==> src/rtl/sha3_pkg.sv <==
// Shared types and constants for the SHA-3 absorb/pad sequencer.
// Latency: n/a (package). Backpressure: n/a.
// Contents: controller state enum, Keccak rate per digest size, rate-in-words helper, pad bytes.
package sha3_pkg;

  typedef enum logic [2:0] {
    ST_IDLE,
    ST_ABSORB,
    ST_PAD,
    ST_PERMUTE,
    ST_SQUEEZE
  } state_e;

  // Keccak rate r = 1600 - 2*digest_bits, indexed by the digest select code.
  localparam int RATE_BITS_224 = 1152;
  localparam int RATE_BITS_256 = 1088;
  localparam int RATE_BITS_384 = 832;
  localparam int RATE_BITS_512 = 576;

  // SHA-3 domain-separation bits (01) plus first pad bit, and the closing pad bit.
  localparam logic [7:0] PAD_DS  = 8'h06;
  localparam logic [7:0] PAD_END = 8'h80;

  // Number of stream words in one rate block for the given digest select.
  function automatic logic [7:0] rate_words(input logic [1:0] sel, input int data_width);
    int r;
    case (sel)
      2'd0:    r = RATE_BITS_224;
      2'd1:    r = RATE_BITS_256;
      2'd2:    r = RATE_BITS_384;
      default: r = RATE_BITS_512;
    endcase
    return 8'(r / data_width);
  endfunction

endpackage

==> src/rtl/sha3_pad_merge.sv <==
// Merges message bytes with SHA-3 padding into one rate word.
// Latency: combinational. Backpressure: none (pure function of inputs).
// Ports: data_i/keep_i message word and byte mask; last_i marks the final message beat
// (0x06 goes in the first unkept byte); pend_i forces 0x06 into byte 0; final_i ORs 0x80
// into the top byte; word_o is the word to XOR into the state.
module sha3_pad_merge
  import sha3_pkg::*;
#(
  parameter int DATA_WIDTH = 16,
  parameter int DATA_BYTES = DATA_WIDTH / 8
) (
  input  logic [DATA_WIDTH-1:0] data_i,
  input  logic [DATA_BYTES-1:0] keep_i,
  input  logic                  last_i,
  input  logic                  pend_i,
  input  logic                  final_i,
  output logic [DATA_WIDTH-1:0] word_o
);

  logic prev_kept;

  always_comb begin
    word_o    = '0;
    prev_kept = 1'b1;
    for (int k = 0; k < DATA_BYTES; k++) begin
      if (keep_i[k]) begin
        word_o[8*k +: 8] = data_i[8*k +: 8];
      end
      // keep is contiguous from byte 0, so the first unkept byte follows a kept one
      if (last_i && !keep_i[k] && prev_kept) begin
        word_o[8*k +: 8] = word_o[8*k +: 8] | PAD_DS;
      end
      prev_kept = keep_i[k];
    end
    if (pend_i) begin
      word_o[7:0] = word_o[7:0] | PAD_DS;
    end
    if (final_i) begin
      word_o[DATA_WIDTH-1 -: 8] = word_o[DATA_WIDTH-1 -: 8] | PAD_END;
    end
  end

endmodule

==> src/rtl/sha3_seq_ctrl.sv <==
// SHA-3 sequencer: absorbs an AXI-Stream message into rate words, pads, runs permutations, hands off to squeeze.
// Latency: Blk_we one cycle after each accepted beat; Perm_start one cycle after the last word of a block.
// Backpressure: S_TREADY high only in IDLE/ABSORB; low during PAD, PERMUTE, SQUEEZE and reset.
// Ports: ACLK/ARESET; S_T* message stream with S_TUSER digest select and Mode; State_clr, Blk_we/idx/word
// state writes; Perm_start/Perm_done core handshake; Sq_ready/tuser/mode/last serializer; Busy.
module sha3_seq_ctrl
  import sha3_pkg::*;
#(
  parameter int DATA_WIDTH = 16,
  parameter int DATA_BYTES = DATA_WIDTH / 8
) (
  input  logic                  ACLK,
  input  logic                  ARESET,
  input  logic [DATA_WIDTH-1:0] S_TDATA,
  input  logic [DATA_BYTES-1:0] S_TKEEP,
  input  logic                  S_TVALID,
  output logic                  S_TREADY,
  input  logic                  S_TLAST,
  input  logic [1:0]            S_TUSER,
  input  logic                  Mode,
  output logic                  State_clr,
  output logic                  Blk_we,
  output logic [7:0]            Blk_idx,
  output logic [DATA_WIDTH-1:0] Blk_word,
  output logic                  Perm_start,
  input  logic                  Perm_done,
  output logic                  Sq_ready,
  output logic [1:0]            Sq_tuser,
  output logic                  Sq_mode,
  input  logic                  Sq_last,
  output logic                  Busy
);

  state_e                state_q, state_d;
  logic [7:0]            idx_q, idx_d;
  logic                  final_q, final_d;      // block being permuted is the message's last
  logic                  pend_q, pend_d;        // 0x06 still owed to byte 0 of the next pad word
  logic                  owe_q, owe_d;          // a pad block must follow the current permutation
  logic                  start_pend_q, start_pend_d;
  logic [1:0]            sq_tuser_q, sq_tuser_d;
  logic                  sq_mode_q, sq_mode_d;
  logic                  state_clr_q, state_clr_d;
  logic                  blk_we_q, blk_we_d;
  logic [7:0]            blk_idx_q, blk_idx_d;
  logic [DATA_WIDTH-1:0] blk_word_q, blk_word_d;
  logic                  perm_start_q, perm_start_d;

  logic                  in_rx, beat, in_pad, idx_last, keep_full;
  logic [7:0]            rw;
  logic [DATA_WIDTH-1:0] mg_data, mg_word;
  logic [DATA_BYTES-1:0] mg_keep;
  logic                  mg_last, mg_pend, mg_final;

  assign in_rx     = (state_q == ST_IDLE) || (state_q == ST_ABSORB);
  assign S_TREADY  = in_rx & ~ARESET;
  assign beat      = S_TVALID & S_TREADY;
  assign in_pad    = (state_q == ST_PAD);
  // The first beat's select is not latched yet, so IDLE looks at the live S_TUSER.
  assign rw        = rate_words((state_q == ST_IDLE) ? S_TUSER : sq_tuser_q, DATA_WIDTH);
  assign idx_last  = (idx_q == rw - 8'd1);
  assign keep_full = &S_TKEEP;

  // A full last beat landing on the final rate word leaves no room for padding; it is deferred.
  assign mg_data  = in_pad ? '0 : S_TDATA;
  assign mg_keep  = in_pad ? '0 : S_TKEEP;
  assign mg_last  = ~in_pad & S_TLAST;
  assign mg_pend  = in_pad & pend_q;
  assign mg_final = in_pad ? idx_last : (S_TLAST & idx_last & ~keep_full);

  sha3_pad_merge #(
    .DATA_WIDTH(DATA_WIDTH),
    .DATA_BYTES(DATA_BYTES)
  ) u_pad_merge (
    .data_i (mg_data),
    .keep_i (mg_keep),
    .last_i (mg_last),
    .pend_i (mg_pend),
    .final_i(mg_final),
    .word_o (mg_word)
  );

  always_comb begin
    state_d      = state_q;
    idx_d        = idx_q;
    final_d      = final_q;
    pend_d       = pend_q;
    owe_d        = owe_q;
    start_pend_d = 1'b0;
    sq_tuser_d   = sq_tuser_q;
    sq_mode_d    = sq_mode_q;
    state_clr_d  = 1'b0;
    blk_we_d     = 1'b0;
    blk_idx_d    = '0;
    blk_word_d   = '0;
    perm_start_d = 1'b0;

    case (state_q)
      ST_IDLE, ST_ABSORB: begin
        if (beat) begin
          if (state_q == ST_IDLE) begin
            sq_tuser_d  = S_TUSER;
            sq_mode_d   = Mode;
            state_clr_d = 1'b1;
          end
          blk_we_d   = 1'b1;
          blk_idx_d  = idx_q;
          blk_word_d = mg_word;
          if (idx_last) begin
            idx_d        = '0;
            state_d      = ST_PERMUTE;
            start_pend_d = 1'b1;
            if (S_TLAST) begin
              final_d = ~keep_full;
              owe_d   = keep_full;
              pend_d  = keep_full;
            end
          end else begin
            idx_d = idx_q + 8'd1;
            if (S_TLAST) begin
              state_d = ST_PAD;
              pend_d  = keep_full;
            end else begin
              state_d = ST_ABSORB;
            end
          end
        end
      end

      ST_PAD: begin
        blk_we_d   = 1'b1;
        blk_idx_d  = idx_q;
        blk_word_d = mg_word;
        pend_d     = 1'b0;
        if (idx_last) begin
          idx_d        = '0;
          state_d      = ST_PERMUTE;
          start_pend_d = 1'b1;
          final_d      = 1'b1;
        end else begin
          idx_d = idx_q + 8'd1;
        end
      end

      ST_PERMUTE: begin
        // First PERMUTE cycle launches the start pulse; done is only honoured after it.
        if (start_pend_q) begin
          perm_start_d = 1'b1;
        end else if (Perm_done && !perm_start_q) begin
          if (final_q) begin
            state_d = ST_SQUEEZE;
            final_d = 1'b0;
          end else if (owe_q) begin
            state_d = ST_PAD;
            owe_d   = 1'b0;
          end else begin
            state_d = ST_ABSORB;
          end
        end
      end

      ST_SQUEEZE: begin
        if (Sq_last) begin
          state_d = ST_IDLE;
        end
      end

      default: state_d = ST_IDLE;
    endcase
  end

  always_ff @(posedge ACLK or posedge ARESET) begin
    if (ARESET) begin
      state_q      <= ST_IDLE;
      idx_q        <= '0;
      final_q      <= 1'b0;
      pend_q       <= 1'b0;
      owe_q        <= 1'b0;
      start_pend_q <= 1'b0;
      sq_tuser_q   <= '0;
      sq_mode_q    <= 1'b0;
      state_clr_q  <= 1'b0;
      blk_we_q     <= 1'b0;
      blk_idx_q    <= '0;
      blk_word_q   <= '0;
      perm_start_q <= 1'b0;
    end else begin
      state_q      <= state_d;
      idx_q        <= idx_d;
      final_q      <= final_d;
      pend_q       <= pend_d;
      owe_q        <= owe_d;
      start_pend_q <= start_pend_d;
      sq_tuser_q   <= sq_tuser_d;
      sq_mode_q    <= sq_mode_d;
      state_clr_q  <= state_clr_d;
      blk_we_q     <= blk_we_d;
      blk_idx_q    <= blk_idx_d;
      blk_word_q   <= blk_word_d;
      perm_start_q <= perm_start_d;
    end
  end

  assign State_clr  = state_clr_q;
  assign Blk_we     = blk_we_q;
  assign Blk_idx    = blk_idx_q;
  assign Blk_word   = blk_word_q;
  assign Perm_start = perm_start_q;
  assign Sq_ready   = (state_q == ST_SQUEEZE);
  assign Sq_tuser   = sq_tuser_q;
  assign Sq_mode    = sq_mode_q;
  assign Busy       = (state_q != ST_IDLE);

endmodule

==> config.mk <==
export PLATFORM = ihp-sg13g2
export DESIGN_NAME = sha3_seq_ctrl
export DESIGN_NICKNAME = d
export VERILOG_FILES = /design/src/rtl/sha3_pkg.sv /design/src/rtl/sha3_pad_merge.sv /design/src/rtl/sha3_seq_ctrl.sv
export SDC_FILE = /design/constraint.sdc
export NUM_CORES = 1
export LEC_CHECK = 0
export ABC_AREA = 0
export BUFFER_PORTS_ARGS = -buffer_cell sg13g2_buf_2
export CAP_MARGIN = 20
export CORE_ASPECT_RATIO = 0.6
export CORE_MARGIN = 20
export CORE_UTILIZATION = 47
export DETAILED_ROUTE_END_ITERATION = 8
export GPL_ROUTABILITY_DRIVEN = 0
export PLACE_DENSITY_LB_ADDON = 0.3
export SYNTH_ARGS = -nofsm -noshare
export SYNTH_HDL_FRONTEND = slang
export SYNTH_SLANG_ARGS = --single-unit
==> constraint.sdc <==
create_clock -name ACLK -period 1.5 [get_ports ACLK]
set_clock_uncertainty 0.2 [all_clocks]
set_input_delay 0.15 -clock ACLK [delete_from_list [all_inputs] [get_ports ACLK]]
set_output_delay 0.15 -clock ACLK [all_outputs]
set_load 0.01 [all_outputs]
# After elaboration in Yosys (flattened, before gate mapping)
# Index checks and enable logic that the tools add are counted.
totals:
  register_bits: 45
  output_inout_bits: 33
  inputBits: 27
classes:
  reduce_logical: 24
  n_addsub: 3
  n_mux: 54
  eq_ne: 15
  bitwise: 10
op_table:
  columns: ["cell", "n"]
  rows:
  - ["$mux W8", 6]
  - ["$pmux W11 S3", 1]
  - ["$mux W16", 2]
  - ["$pmux W16 S2", 1]
  - ["$pmux W8 S2", 2]
  - ["$mux W3", 9]
  - ["$mux W1", 22]
  - ["$reduce_and A7 Y1", 2]
  - ["$ne A2 B2 Y1 const B", 6]
  - ["$pmux W3 S4", 1]
  - ["$mux W2", 5]
  - ["$add A8 B1 Y8", 1]
  - ["$add A8 B1 Y8 const B", 1]
  - ["$eq A8 B8 Y1", 1]
  - ["$pmux W1 S2", 4]
  - ["$sub A8 B1 Y8 const B", 1]
  - ["$and A1 B1 Y1", 6]
  - ["$eq A3 B2 Y1 const B", 2]
  - ["$reduce_and A2 Y1", 3]
  - ["$reduce_and A3 Y1", 2]
  - ["$reduce_bool A3 Y1", 2]
  - ["$reduce_and A5 Y1", 1]
  - ["$logic_and A1 B1 Y1", 4]
  - ["$ne A2 B1 Y1 const B", 2]
  - ["other kinds (14)", 19]

# Logic depth before layout (Yosys ltp)
# Gate-level depths: netlist of run 1.
depth:
  depth_word: 15
  depth_mapped: 7
  mapped_depth_nobuf: 6

# Cells and area by module
# From an unflattened synthesis of run 1, not the netlist that was laid out.
hier_totals:
  cells_unflattened: 250
  hier_area_um2: 4236.5
modules_own_cells:
  columns: ["mod", "instances", "area_per_inst_um2", "seq_area_each_um2", "cells_each"]
  rows:
  - ["sha3_seq_ctrl", 1, 4009.7, 2204.5, 227]
  - ["sha3_pad_merge", 1, 226.8, 0.0, 23]

# Worst setup path before layout of run 1
# No wires, ideal clock.
synth_path:
  path_type: "reg-to-reg"
  start: "reg state_q[0]"
  end: "reg owe_q"
  arrival_time_ns: 1.156
  required_ns: 1.170
  stages_incl_launch_ff: 7
  setup_slack_ns: 0.014
  synth_period_minus_slack_ns: 1.486
  cell_sequence: "dfrbpq_1 nor3_2 mux2_2 nand2_1 nand4_1 or4_1 a22oi_1"
synth_between:
  elab_chain_cells: 9
synth_rtl:
  columns: ["item", "line_no", "text"]
  rows:
  - ["from (decl)", "sha3_seq_ctrl.sv:34", "state_e state_q, state_d;"]
  - ["from (signal assigned)", "sha3_seq_ctrl.sv:187", "state_q <= state_d;"]
  - ["$logic_not A3 Y1", "sha3_seq_ctrl.sv:54, sha3_seq_ctrl.sv:59, sha3_seq_ctrl.sv:97", null]
  - ["$mux W2", "sha3_seq_ctrl.sv:59", "assign rw = rate_words((state_q == ST_IDLE) ? S_TUSER : sq_tuser_q, DATA_WIDTH);"]
  - ["$eq A2 B2 Y1 (tied with other cells)", "sha3_pkg.sv:27", "case (sel)"]
  - ["$pmux W11 S3", "sha3_pkg.sv:27", null]
  - ["$add A8 B1 Y8 (no source line)", null, null]
  - ["$sub A8 B1 Y8", "sha3_seq_ctrl.sv:60", "assign idx_last = (idx_q == rw - 8'd1);"]
  - ["$eq A8 B8 Y1", "sha3_seq_ctrl.sv:60", null]
  - ["$ne A2 B2 Y1 (no source line)", null, null]
  - ["$reduce_and A7 Y1 (no source line)", null, null]
  - ["to (signal assigned)", "sha3_seq_ctrl.sv:191", "owe_q <= owe_d;"]
  - ["to (decl)", "sha3_seq_ctrl.sv:38", "logic owe_q, owe_d;"]
# Parallel ways exist; a longest one is shown, timed or not.
# A chain may end at the register's enable or synchronous reset.

# Worst setup path after layout of run 1
layout_path:
  start: "reg state_q[2]"
  end: "reg idx_q[4]"
layout_between:
  elab_chain_cells: 10
layout_rtl:
  columns: ["item", "line_no", "text"]
  rows:
  - ["$logic_not A3 Y1", "sha3_seq_ctrl.sv:54, sha3_seq_ctrl.sv:59, sha3_seq_ctrl.sv:97", null]
  - ["$mux W2", "sha3_seq_ctrl.sv:59", null]
  - ["$eq A2 B2 Y1 (tied with other cells)", "sha3_pkg.sv:27", null]
  - ["$pmux W11 S3", "sha3_pkg.sv:27", null]
  - ["$add A8 B1 Y8 (no source line)", null, null]
  - ["$sub A8 B1 Y8", "sha3_seq_ctrl.sv:60", null]
  - ["$eq A8 B8 Y1", "sha3_seq_ctrl.sv:60", null]
  - ["$mux W8", "sha3_seq_ctrl.sv:108, sha3_seq_ctrl.sv:134", null]
  - ["$mux W8", "sha3_seq_ctrl.sv:99", "if (beat) begin"]
  - ["$pmux W8 S2", "sha3_seq_ctrl.sv:97", "case (state_q)"]
  - ["to (signal assigned)", "sha3_seq_ctrl.sv:188", "idx_q <= idx_d;"]
  - ["to (decl)", "sha3_seq_ctrl.sv:35", "logic [7:0] idx_q, idx_d;"]
# Parallel ways exist; a longest one is shown, timed or not. The select of a mux whose other input is x is not followed.

==> summary.md, run 1 <==
| Metric | Value |
|---|---|
| Ports | `60` |
| Final hold viol count | `0` |
| Syn nets | `232` |
| Register area share after synthesis | `59.9%` |
| CTS Sinks | `45` |
| CP required | `1400 ps` |
| RSZ-0062 raised after global routing | `true` |
| Post-synthesis cell area | `0.00368 mm2` |
| FP Rows | `17` |
| Initial Util | `50.4%` |
| Max-fanout violation count | `0` |
| Initial antenna violation count | `0` |
| Largest net degree at the start of global routing | `9` |
| Final Slew Violations | `0` |
| Final ANT Viol Nets | `0` |
| Maximum capacitance violations | `0` |
| Final period demand of the worst path | `1460 ps` |
| GRT Overall Usage | `6.17%` |
| CP peak stage delay | `220 ps` |
| Clock Path Buffers | `2` |
| Worst skew pair latency | `230 ps` |
| Power Density | `727 mW/mm2` |
| Status | `finished clean` |
| TritonCTS buffer count | `9` |
| Final worst path period share | `97.0%` |
| Vias | `1796` |
| DRC | `0` |
| Cell taking the most area after synthesis | `dfrbpq_1` |
| Inst Count DP | `285` |
| Crit end category | `flop` |
| YS warnings | `1` |
| I/O Buffers | `59` |
| Count of state elements after synthesis | `45` |
| Clk slew on worst S/H paths | `50 ps` |
| Leak | `178 nW` |
| Die footprint | `0.0168 mm2` |
| 1st-iter DRT viols | `106` |
| Maximum clock frequency | `0.687 GHz` |
| Area delta synth->final | `37.7%` |
| Synthesized area per cell | `18.0 um2` |
| FF-to-FF path depth | `8` |
| Hpwl dp | `5580 um` |
| Commonest cells in the synthesized netlist | `45 x dfrbpq_1, 23 x and2_1, 23 x o21ai_1` |
| GR Overflow Total | `0` |
| Routed WL | `7640 um` |
| Setup Crit Path Kind | `flop to flop` |
| Type of origin of the critical path | `flop` |
| Vias in the first global route | `1847` |
| Hold WC Path Type | `input port to flop` |
| First-pass GRT wire length | `11700 um` |
| H-tree Lvls | `3` |
| Peak VDD IR | `14.5 mV` |
| Vias per inst | `5.43` |
| Post-Synthesis Cells | `205` |
| Final core utilization | `69.4%` |
| Slew margin rel. | `91.5%` |
| Slew of the pin with the lowest slew margin | `214 ps` |
| Core area | `0.00731 mm2` |
| CP arrival | `1360 ps` |
| CTS tree | `done` |
| NumNets Final | `357` |
| Flop2flop setup slack | `40 ps` |
| Worst Hold Path Cells | `3` |
| Final setup fails | `0` |
| Avg WL per Cell | `23.1 um` |
| Crit path cell chain | `nor3_2 -> mux2_2 -> or2_1 -> a22oi_1 -> buf_1 -> buf_2 -> o21ai_1 -> nand3_1` |
| Unique masters post-synth | `27` |
| CP max stage cell | `mux2_2` |
| Ant diodes | `0` |
| Dominant cells by area after synthesis | `dfrbpq_1 60%, and2_1 5.7%, o21ai_1 5.7%` |
| Clk root buf | `buf_4` |
| # Taps | `0` |
| Finished Layout Cells | `331` |
| Die width | `154 um` |
| Top-count cell post-synth | `dfrbpq_1` |
| FILL cells | `339` |
| Fraction of layout cells with a size suffix above 1 | `26.9%` |
| CP max FO | `3` |
| First drt pass iteration count | `4` |
| Setup_tns | `0 ps` |
| Top-area cell type share of the netlist area | `59.9%` |
| Main synth FF type | `dfrbpq_1` |
| Die Height | `109 um` |
## worst paths after layout
| path | start | endpoint |
|---|---|---|
| setup / recovery | state_q[2] | idx_q[4] |
| hold / removal | S_TLAST | state_q[0] |
| setup reg to reg | state_q[2] | idx_q[4] |
| hold reg to reg | pend_q | pend_q |
| max in group asynchronous | ARESET | Blk_idx[1] |
| min in group asynchronous | ARESET | Perm_start |
## logic make-up after synthesis
logic type	synth area share, %
compound gates	10.4
xor+xnor	1.18
buf+inv	2.41
flops	59.9
mux	3.55
simple gates	22.6
## layout by cell type (no fill, tap or decap), types with 2 or more instances in the layout
| master | netlist | layout |
|---|---|---|
| a21oi_2 | 0 | 2 |
| mux2_1 | 5 | 5 |
| nor2_2 | 1 | 4 |
| nor3_1 | 7 | 7 |
| and2_1 | 23 | 23 |
| nand2_1 | 20 | 19 |
| o21ai_1 | 23 | 23 |
| buf_2 | 0 | 65 |
| buf_1 | 4 | 25 |
| dlygate4sd3_1 | 0 | 27 |
| a22oi_1 | 3 | 3 |
| mux2_2 | 2 | 2 |
| a21oi_1 | 11 | 9 |
| nand3_1 | 6 | 6 |
| buf_4 | 0 | 9 |
| nor2_1 | 18 | 15 |
| nand3b_1 | 2 | 2 |
| inv_1 | 11 | 14 |
| or3_1 | 3 | 3 |
| or2_1 | 3 | 2 |
| dfrbpq_1 | 45 | 44 |
| a221oi_1 | 2 | 2 |
| nand2b_1 | 6 | 6 |
| xnor2_1 | 2 | 2 |
## sequential cells by signal (all words and copies together) (netlist names), 2 cells and up
register	count
Sq_tuser	2
state_q	3
idx_q	8
Blk_word	16
Blk_idx	8
## critical path, delay by kind of cell (launching register included)
| family | cells | cell delay, ps |
|---|---|---|
| buffers and inverters | 2 | 200 |
| DFF | 1 | 190 |
| muxes | 1 | 220 |
| AOI/OAI and AO/OA | 2 | 240 |
| and+or+nand+nor | 3 | 290 |
## layer usage
metal,wire length [um],part of all wire (%),GRT usage (%)
Metal2,4030,53,14.9
Metal3,3460,45,10.3
Metal4,144,1.9,0
Metal5,0,0,0
## layout make-up
cell class | instances | area (um2) | share of cell area, %
sequential | 45 | 2210 | 43.5
multi-input combinational | 145 | 1420 | 28.1
timing repair buffer | 118 | 1240 | 24.4
clock buffer | 9 | 131 | 2.58
inverter | 11 | 59.9 | 1.18
clock inverter | 3 | 16.3 | 0.322
## per-stage QoR
step | total power (W) | setup slack [ps] | hold WS (ps) | cell area, um2
after CTS | 0.00367 | 31.6 | 4.78 | 4990
after global placement | 0.00314 | 41.1 | 90.7 | 4390
after detailed placement | 0.00315 | 11.4 | 94.2 | 4390
after global routing | 0.00389 | -28.4 | 22.2 | 5070
after floorplan | 0.00276 | 14.3 | 31.5 | 3680
final | 0.00369 | 44.6 | 25.2 | 5070
## timing repair
| action | in CTS | in global routing |
|---|---|---|
| gates resized for setup | 1 | 12 |
| gates cloned | 0 | 0 |
| hold buffers | 27 | 0 |
| endpoints found under the hold margin | 20 | 0 |
| setup buffers | 1 | 6 |
| pin swaps | 1 | 6 |
| endpoints found under the setup margin | 2 | 18 |
## report_power, final
part	switching, W	internal [W]
combinational	0.000555	0.000527
clock	0.000245	0.000226
sequential	0.000101	0.00203
total	0.000902	0.00279
No activity file was read; power rests on OpenSTA's default activity.
==> run 2, diff against run 1 <==
Settings changed: CORE_UTILIZATION 47 to 56.
Clock period 1.5 ns to 1.8 ns, I/O delays scaled along.
==> summary.md, run 2 (synthesis results as in run 1) <==
| Metric | Value |
|---|---|
| Final core utilization | `81.6%` |
| Hold worst-path end | `Blk_word[9]` |
| Flop2flop setup slack | `120 ps` |
| Die Height | `103 um` |
| Final ANT Viol Nets | `0` |
| Final worst path period share | `93.5%` |
| Top delay family on crit path | `simple AND/OR/NAND/NOR gates` |
| Final Slew Violations | `0` |
| HP Start | `S_TLAST` |
| Buf/Inv on CP | `0` |
| Clk slew on worst S/H paths | `40 ps` |
| Maximum capacitance violations | `0` |
| Vias | `1811` |
| FP Rows | `15` |
| Setup_tns | `0 ps` |
| Setup Crit Path Kind | `flop to flop` |
| Finished Layout Cells | `311` |
| CTS tree | `done` |
| Commonest non-fill, non-tap cell in the layout | `buf_2` |
| Reg2reg start | `state_q[0]` |
| Fraction of layout cells with a size suffix above 1 | `23.2%` |
| Worst skew pair latency | `220 ps` |
| Clk root buf | `buf_4` |
| Clock Path Buffers | `2` |
| Leak | `105 nW` |
| Max FFs per register | `16` |
| Routed WL | `8040 um` |
| Hold WC Path Type | `input port to flop` |
| Final hold viol count | `0` |
| Vias per inst | `5.82` |
| GRT Overall Usage | `7.65%` |
| Reg2Reg Capture Point | `final_q` |
| Ant diodes | `0` |
| Peak VDD IR | `6.55 mV` |
| Avg WL per Cell | `25.8 um` |
| Vias in the first global route | `1878` |
| Max-fanout violation count | `0` |
| CTS resizes | `0` |
| GR Overflow Total | `0` |
| Most frequent cells in the layout | `59 x buf_2, 45 x dfrbpq_1, 23 x and2_1, 23 x o21ai_1, 22 x dlygate4sd3_1` |
| Maximum clock frequency | `0.594 GHz` |
| Initial antenna violation count | `0` |
| Final setup fails | `0` |
| Crit end category | `flop` |
| Power Density | `630 mW/mm2` |
| H-tree Lvls | `3` |
| Hold slack | `25.7 ps` |
| Inst Count DP | `277` |
| Status | `finished clean` |
| Largest net degree at the start of global routing | `9` |
| CP max stage cell | `dfrbpq_1` |
| CP peak stage delay | `250 ps` |
| Type of origin of the critical path | `flop` |
| CP max FO | `7` |
| Initial Util | `62.4%` |
| Setup Fix Bufs, Post-CTS | `0` |
| Die footprint | `0.0149 mm2` |
| Slew of the pin with the lowest slew margin | `293 ps` |
| 1st-iter DRT viols | `112` |
| First-pass GRT wire length | `12700 um` |
| CTS Sinks | `45` |
| Slew margin rel. | `88.3%` |
| # Taps | `0` |
| Final period demand of the worst path | `1680 ps` |
| Ports | `60` |
| Worst Hold Path Cells | `3` |
| Crit path cell chain | `nor3_2 -> mux2_2 -> or2_1 -> a22oi_1 -> nor2_2 -> a221oi_1` |
| CP arrival | `1570 ps` |
| Core area | `0.00591 mm2` |
| Area delta synth->final | `30.8%` |
| DRC | `0` |
| FF-to-FF path depth | `6` |
| I/O Buffers | `59` |
| NumNets Final | `337` |
| CP required | `1680 ps` |
| RSZ-0062 raised after global routing | `false` |
| First drt pass iteration count | `4` |
| Hpwl dp | `6000 um` |
| TritonCTS buffer count | `9` |
| Die width | `145 um` |
-- run 2: changes by cell type in the layout (fill, tap and decap cells not counted), moves of 2 or more --
cell / change
a21oi_2: -2
buf_1: -8
buf_2: -6
nor2_1: +3
a21oi_1: +2
nor2_2: -3
dlygate4sd3_1: -5
-- run 2: cell type report --
| class | instances | area [um2] |
|---|---|---|
| Inverter | 11 | 59.9 |
| Sequential cell | 45 | 2200 |
| Fill cell | 225 | 1090 |
| Multi-Input combinational cell | 145 | 1390 |
| Clock buffer | 9 | 131 |
| Clock inverter | 3 | 16.3 |
| Timing Repair Buffer | 98 | 1020 |
-- run 2: tightest hold or removal path: cells and delay by family --
kind            cells  cell delay [ps]
simple gates        1               80
compound gates      1               60
buf+inv             1               90
-- run 2: power by group --
part / internal (W) / switching [W] / total, W
registers: 0.00170 / 0.000118 / 0.00181
logic: 0.000391 / 0.000440 / 0.000831
clock network: 0.000188 / 0.000201 / 0.000389
-- run 2: what timing repair did --
item | 4_1_cts | 5_1_grt
hold buffers | 22 | 0
endpoints found under the hold margin | 20 | 0
endpoints found under the setup margin | 0 | 0
-- run 2: worst max path at each step --
stage / startpoint / cells past startpoint / slack [ps] / to
after global routing: state_q[1] / 6 / 10 / final_q
after detailed placement: state_q[1] / 7 / 150 / idx_q[4]
after floorplan: state_q[0] / 6 / 310 / owe_q
final: state_q[0] / 6 / 120 / final_q
after CTS: state_q[1] / 6 / 150 / owe_q
after global placement: state_q[1] / 6 / 250 / owe_q
-- run 2: through the flow --
step | cell area, um2 | setup slack, ps | total power, W
after floorplan | 3680 | 314 | 0.00230
after global placement | 4310 | 254 | 0.00259
after detailed placement | 4310 | 148 | 0.00262
after CTS | 4820 | 149 | 0.00304
after global routing | 4820 | 10.6 | 0.00318
final | 4820 | 117 | 0.00303
-- run 2: metal layers --
metal | share of wire [%] | global-route usage, % | up-vias | routed length [um]
Metal2 | 52 | 18.8 | 831 | 4190
Metal5 | 0 | 0 | - | 0
Metal3 | 46 | 12.6 | 42 | 3690
Metal1 | - | - | 938 | -
Metal4 | 2.1 | 0 | 0 | 166
==> run 3, diff against run 2 <==
Settings changed: ABC_AREA 0 to 1, CORE_UTILIZATION 56 to 57, SLEW_MARGIN set to 20.
==> summary.md, run 3 <==
| Metric | Value |
|---|---|
| YS warnings | `1` |
| Net Sw Frac | `28.5%` |
| TritonCTS buffer count | `9` |
| Power Density | `669 mW/mm2` |
| Simple-gate portion of the synthesized area | `27.7%` |
| Final Cell Area | `0.00480 mm2` |
| Slew of the pin with the lowest slew margin | `224 ps` |
| Setup_tns | `0 ps` |
| 1st-iter DRT viols | `95` |
| CP max FO | `7` |
| # Taps | `0` |
| Core area | `0.00591 mm2` |
| Clk slew on worst S/H paths | `50 ps` |
| NumNets Final | `345` |
| CP arrival | `1570 ps` |
| Leak | `104 nW` |
| Avg WL per Cell | `25.5 um` |
| RSZ-0062 raised after global routing | `false` |
| Worst path most repeated cell | `nor2_2` |
| Vias | `1817` |
| Final core utilization | `81.2%` |
| FP Rows | `15` |
| CTS resizes | `0` |
| Clock power frac | `12.7%` |
| Comb power frac | `30.0%` |
| Most frequent cells in the layout | `60 x buf_2, 45 x dfrbpq_1, 29 x inv_1, 25 x nand2_1, 24 x nor2_1` |
| Top-area cell type share of the netlist area | `59.1%` |
| I/O Buffers | `59` |
| Peak VDD IR | `7.24 mV` |
| DRC | `0` |
| Hold WC Path Type | `input port to flop` |
| XOR/XNOR Fraction of Synth Area | `0.778%` |
| Commonest cells in the synthesized netlist | `45 x dfrbpq_1, 26 x inv_1, 25 x nand2_1` |
| Vias in the first global route | `1880` |
| Status | `finished clean` |
| Post-DP Area | `0.00432 mm2` |
| First-pass GRT wire length | `12700 um` |
| Commonest non-fill, non-tap cell in the layout | `buf_2` |
| Pwr Total | `0.00321 W` |
| Hpwl dp | `6030 um` |
| Main synth FF type | `dfrbpq_1` |
| Register area share after synthesis | `59.1%` |
| Largest net degree at the start of global routing | `9` |
| CTS Sinks | `45` |
| Die Height | `103 um` |
| Initial antenna violation count | `0` |
| Max-fanout violation count | `0` |
| Post-synthesis cell area | `0.00373 mm2` |
| Type of origin of the critical path | `flop` |
| Unique masters post-synth | `26` |
| Part of the power in registers | `57.3%` |
| GRT Overall Usage | `7.82%` |
| Maximum clock frequency | `0.606 GHz` |
| First drt pass iteration count | `4` |
| GR Overflow Total | `0` |
| Routed WL | `8150 um` |
| Area delta synth->final | `28.6%` |
| CP required | `1720 ps` |
| Mux share of post-synthesis cell area | `0.486%` |
| Synthesized area per cell | `17.2 um2` |
| Maximum capacitance violations | `0` |
| Die footprint | `0.0148 mm2` |
| Setup Crit Path Kind | `flop to flop` |
| Crit path cell chain | `nor2_2 -> inv_2 -> nor2_2 -> nand2_2 -> inv_2 -> nor2_2 -> nor3_2 -> nand2_2 -> nor3_2 -> and2_1 -> xnor2_1` |
| Top-count cell post-synth | `dfrbpq_1` |
| Final period demand of the worst path | `1650 ps` |
| Clock Path Buffers | `2` |
| Die width | `144 um` |
| Compound-cell area share of the yosys netlist | `6.32%` |
| Final setup fails | `0` |
| Initial Util | `63.2%` |
| CP peak stage delay | `210 ps` |
| Syn nets | `244` |
| Crit end category | `flop` |
| Final ANT Viol Nets | `0` |
| Fraction of layout cells with a size suffix above 1 | `28.8%` |
| Switching Power | `0.000917 W` |
| Largest family of logic cells by synthesized area | `simple AND/OR/NAND/NOR gates` |
| Ports | `60` |
| Worst skew pair latency | `240 ps` |
| Vias per inst | `5.70` |
| Cell taking the most area after synthesis | `dfrbpq_1` |
| CP max stage cell | `dfrbpq_1` |
| Final Slew Violations | `0` |
| H-tree Lvls | `3` |
| Clk root buf | `buf_4` |
| Count of state elements after synthesis | `45` |
| Max FFs per register | `16` |
| Post-Synthesis Cells | `217` |
| Dominant cells by area after synthesis | `dfrbpq_1 59%, nand2_1 4.9%, nor2_1 4.7%` |
| Final hold viol count | `0` |
| P_int | `0.00229 W` |
| CTS tree | `done` |
| Final worst path period share | `91.7%` |
| Ant diodes | `0` |
| Slew margin rel. | `91.1%` |
[run 3: cell count changes in the layout (fill, tap and decap cells not counted), moves of 4 or more]
cell and change:
and2_1 -20, inv_1 +15, o21ai_1 -15, and3_1 +11
nand2_2 +8, nand3_1 +6, nor2_1 +6, nand2_1 +5
mux2_1 -4, nand2b_1 -4, nor2_2 +4
[run 3: kinds of logic (layout without fill, tap and decap cells)]
kind of cell	after synthesis	in the layout
AO/OA/AOI/OAI	24	24
AND/OR/NAND/NOR	112	112
XOR/XNOR	2	2
multiplexers	1	1
buffers and inverters	33	135
flip-flops	45	45
[run 3: critical path, delay by kind of cell (launching register included)]
family | cells | cell delay, ps
DFF | 1 | 210
xor gates and xnor gates | 1 | 90
buffers and inverters | 2 | 140
and+or+nand+nor | 8 | 900
[run 3: timing repair]
item | 4_1_cts | 5_1_grt
endpoints found under the setup margin | 0 | 1
setup buffers | 0 | 3
hold buffers | 19 | 0
hold endpoints to repair | 17 | 0
[run 3: power by group through the flow]
| stage | logic [W] | clock network, W | registers [W] |
|---|---|---|---|
| 2_1_floorplan | 0.000603 | 0 | 0.00186 |
| 3_3_place_gp | 0.000891 | 0 | 0.00184 |
| 3_5_place_dp | 0.000904 | 0 | 0.00185 |
| 4_1_cts | 0.000938 | 0.000410 | 0.00183 |
| 5_1_grt | 0.00107 | 0.000458 | 0.00186 |
| 6_report | 0.000963 | 0.000408 | 0.00184 |
[run 3: worst paths after layout]
kind                              start      endpoint  slack [ps]  cells after the start
max                          state_q[2]      idx_q[7]         150                     11
min                          S_TKEEP[1]  Blk_word[15]          10                      4
max in group asynchronous        ARESET    Blk_idx[0]         860                      4
max reg2reg                  state_q[2]      idx_q[7]         150                     11
min in group asynchronous        ARESET  Blk_word[15]         100                      2
min reg2reg                start_pend_q    Perm_start          90                      2
[run 3: final cells by class]
| cell class | count | area [um2] |
|---|---|---|
| Clock buffer | 9 | 131 |
| Clock inverter | 3 | 16.3 |
| Fill cell | 236 | 1110 |
| Inverter | 29 | 163 |
| Multi-Input combinational cell | 139 | 1320 |
| Sequential cell | 45 | 2200 |
| Timing Repair Buffer | 94 | 963 |
[run 3: routing by layer]
layer	part of all wire [%]	wire (um)	GRT usage, %	vias up
Metal4	2.3	189	0	2
Metal2	51	4120	19.2	834
Metal3	47	3830	12.9	41
Metal1	-	-	-	940
Metal5	0.11	9	0	-
[run 3: through the flow]
stage                     std cells  setup slack (ps)  hold WS [ps]
final                           319               149          13.5
after global placement          285               293          71.7
after detailed placement        285               182          83.4
after floorplan                 217               427          53.8
after global routing            319              23.7         0.482
after CTS                       316               174          2.35
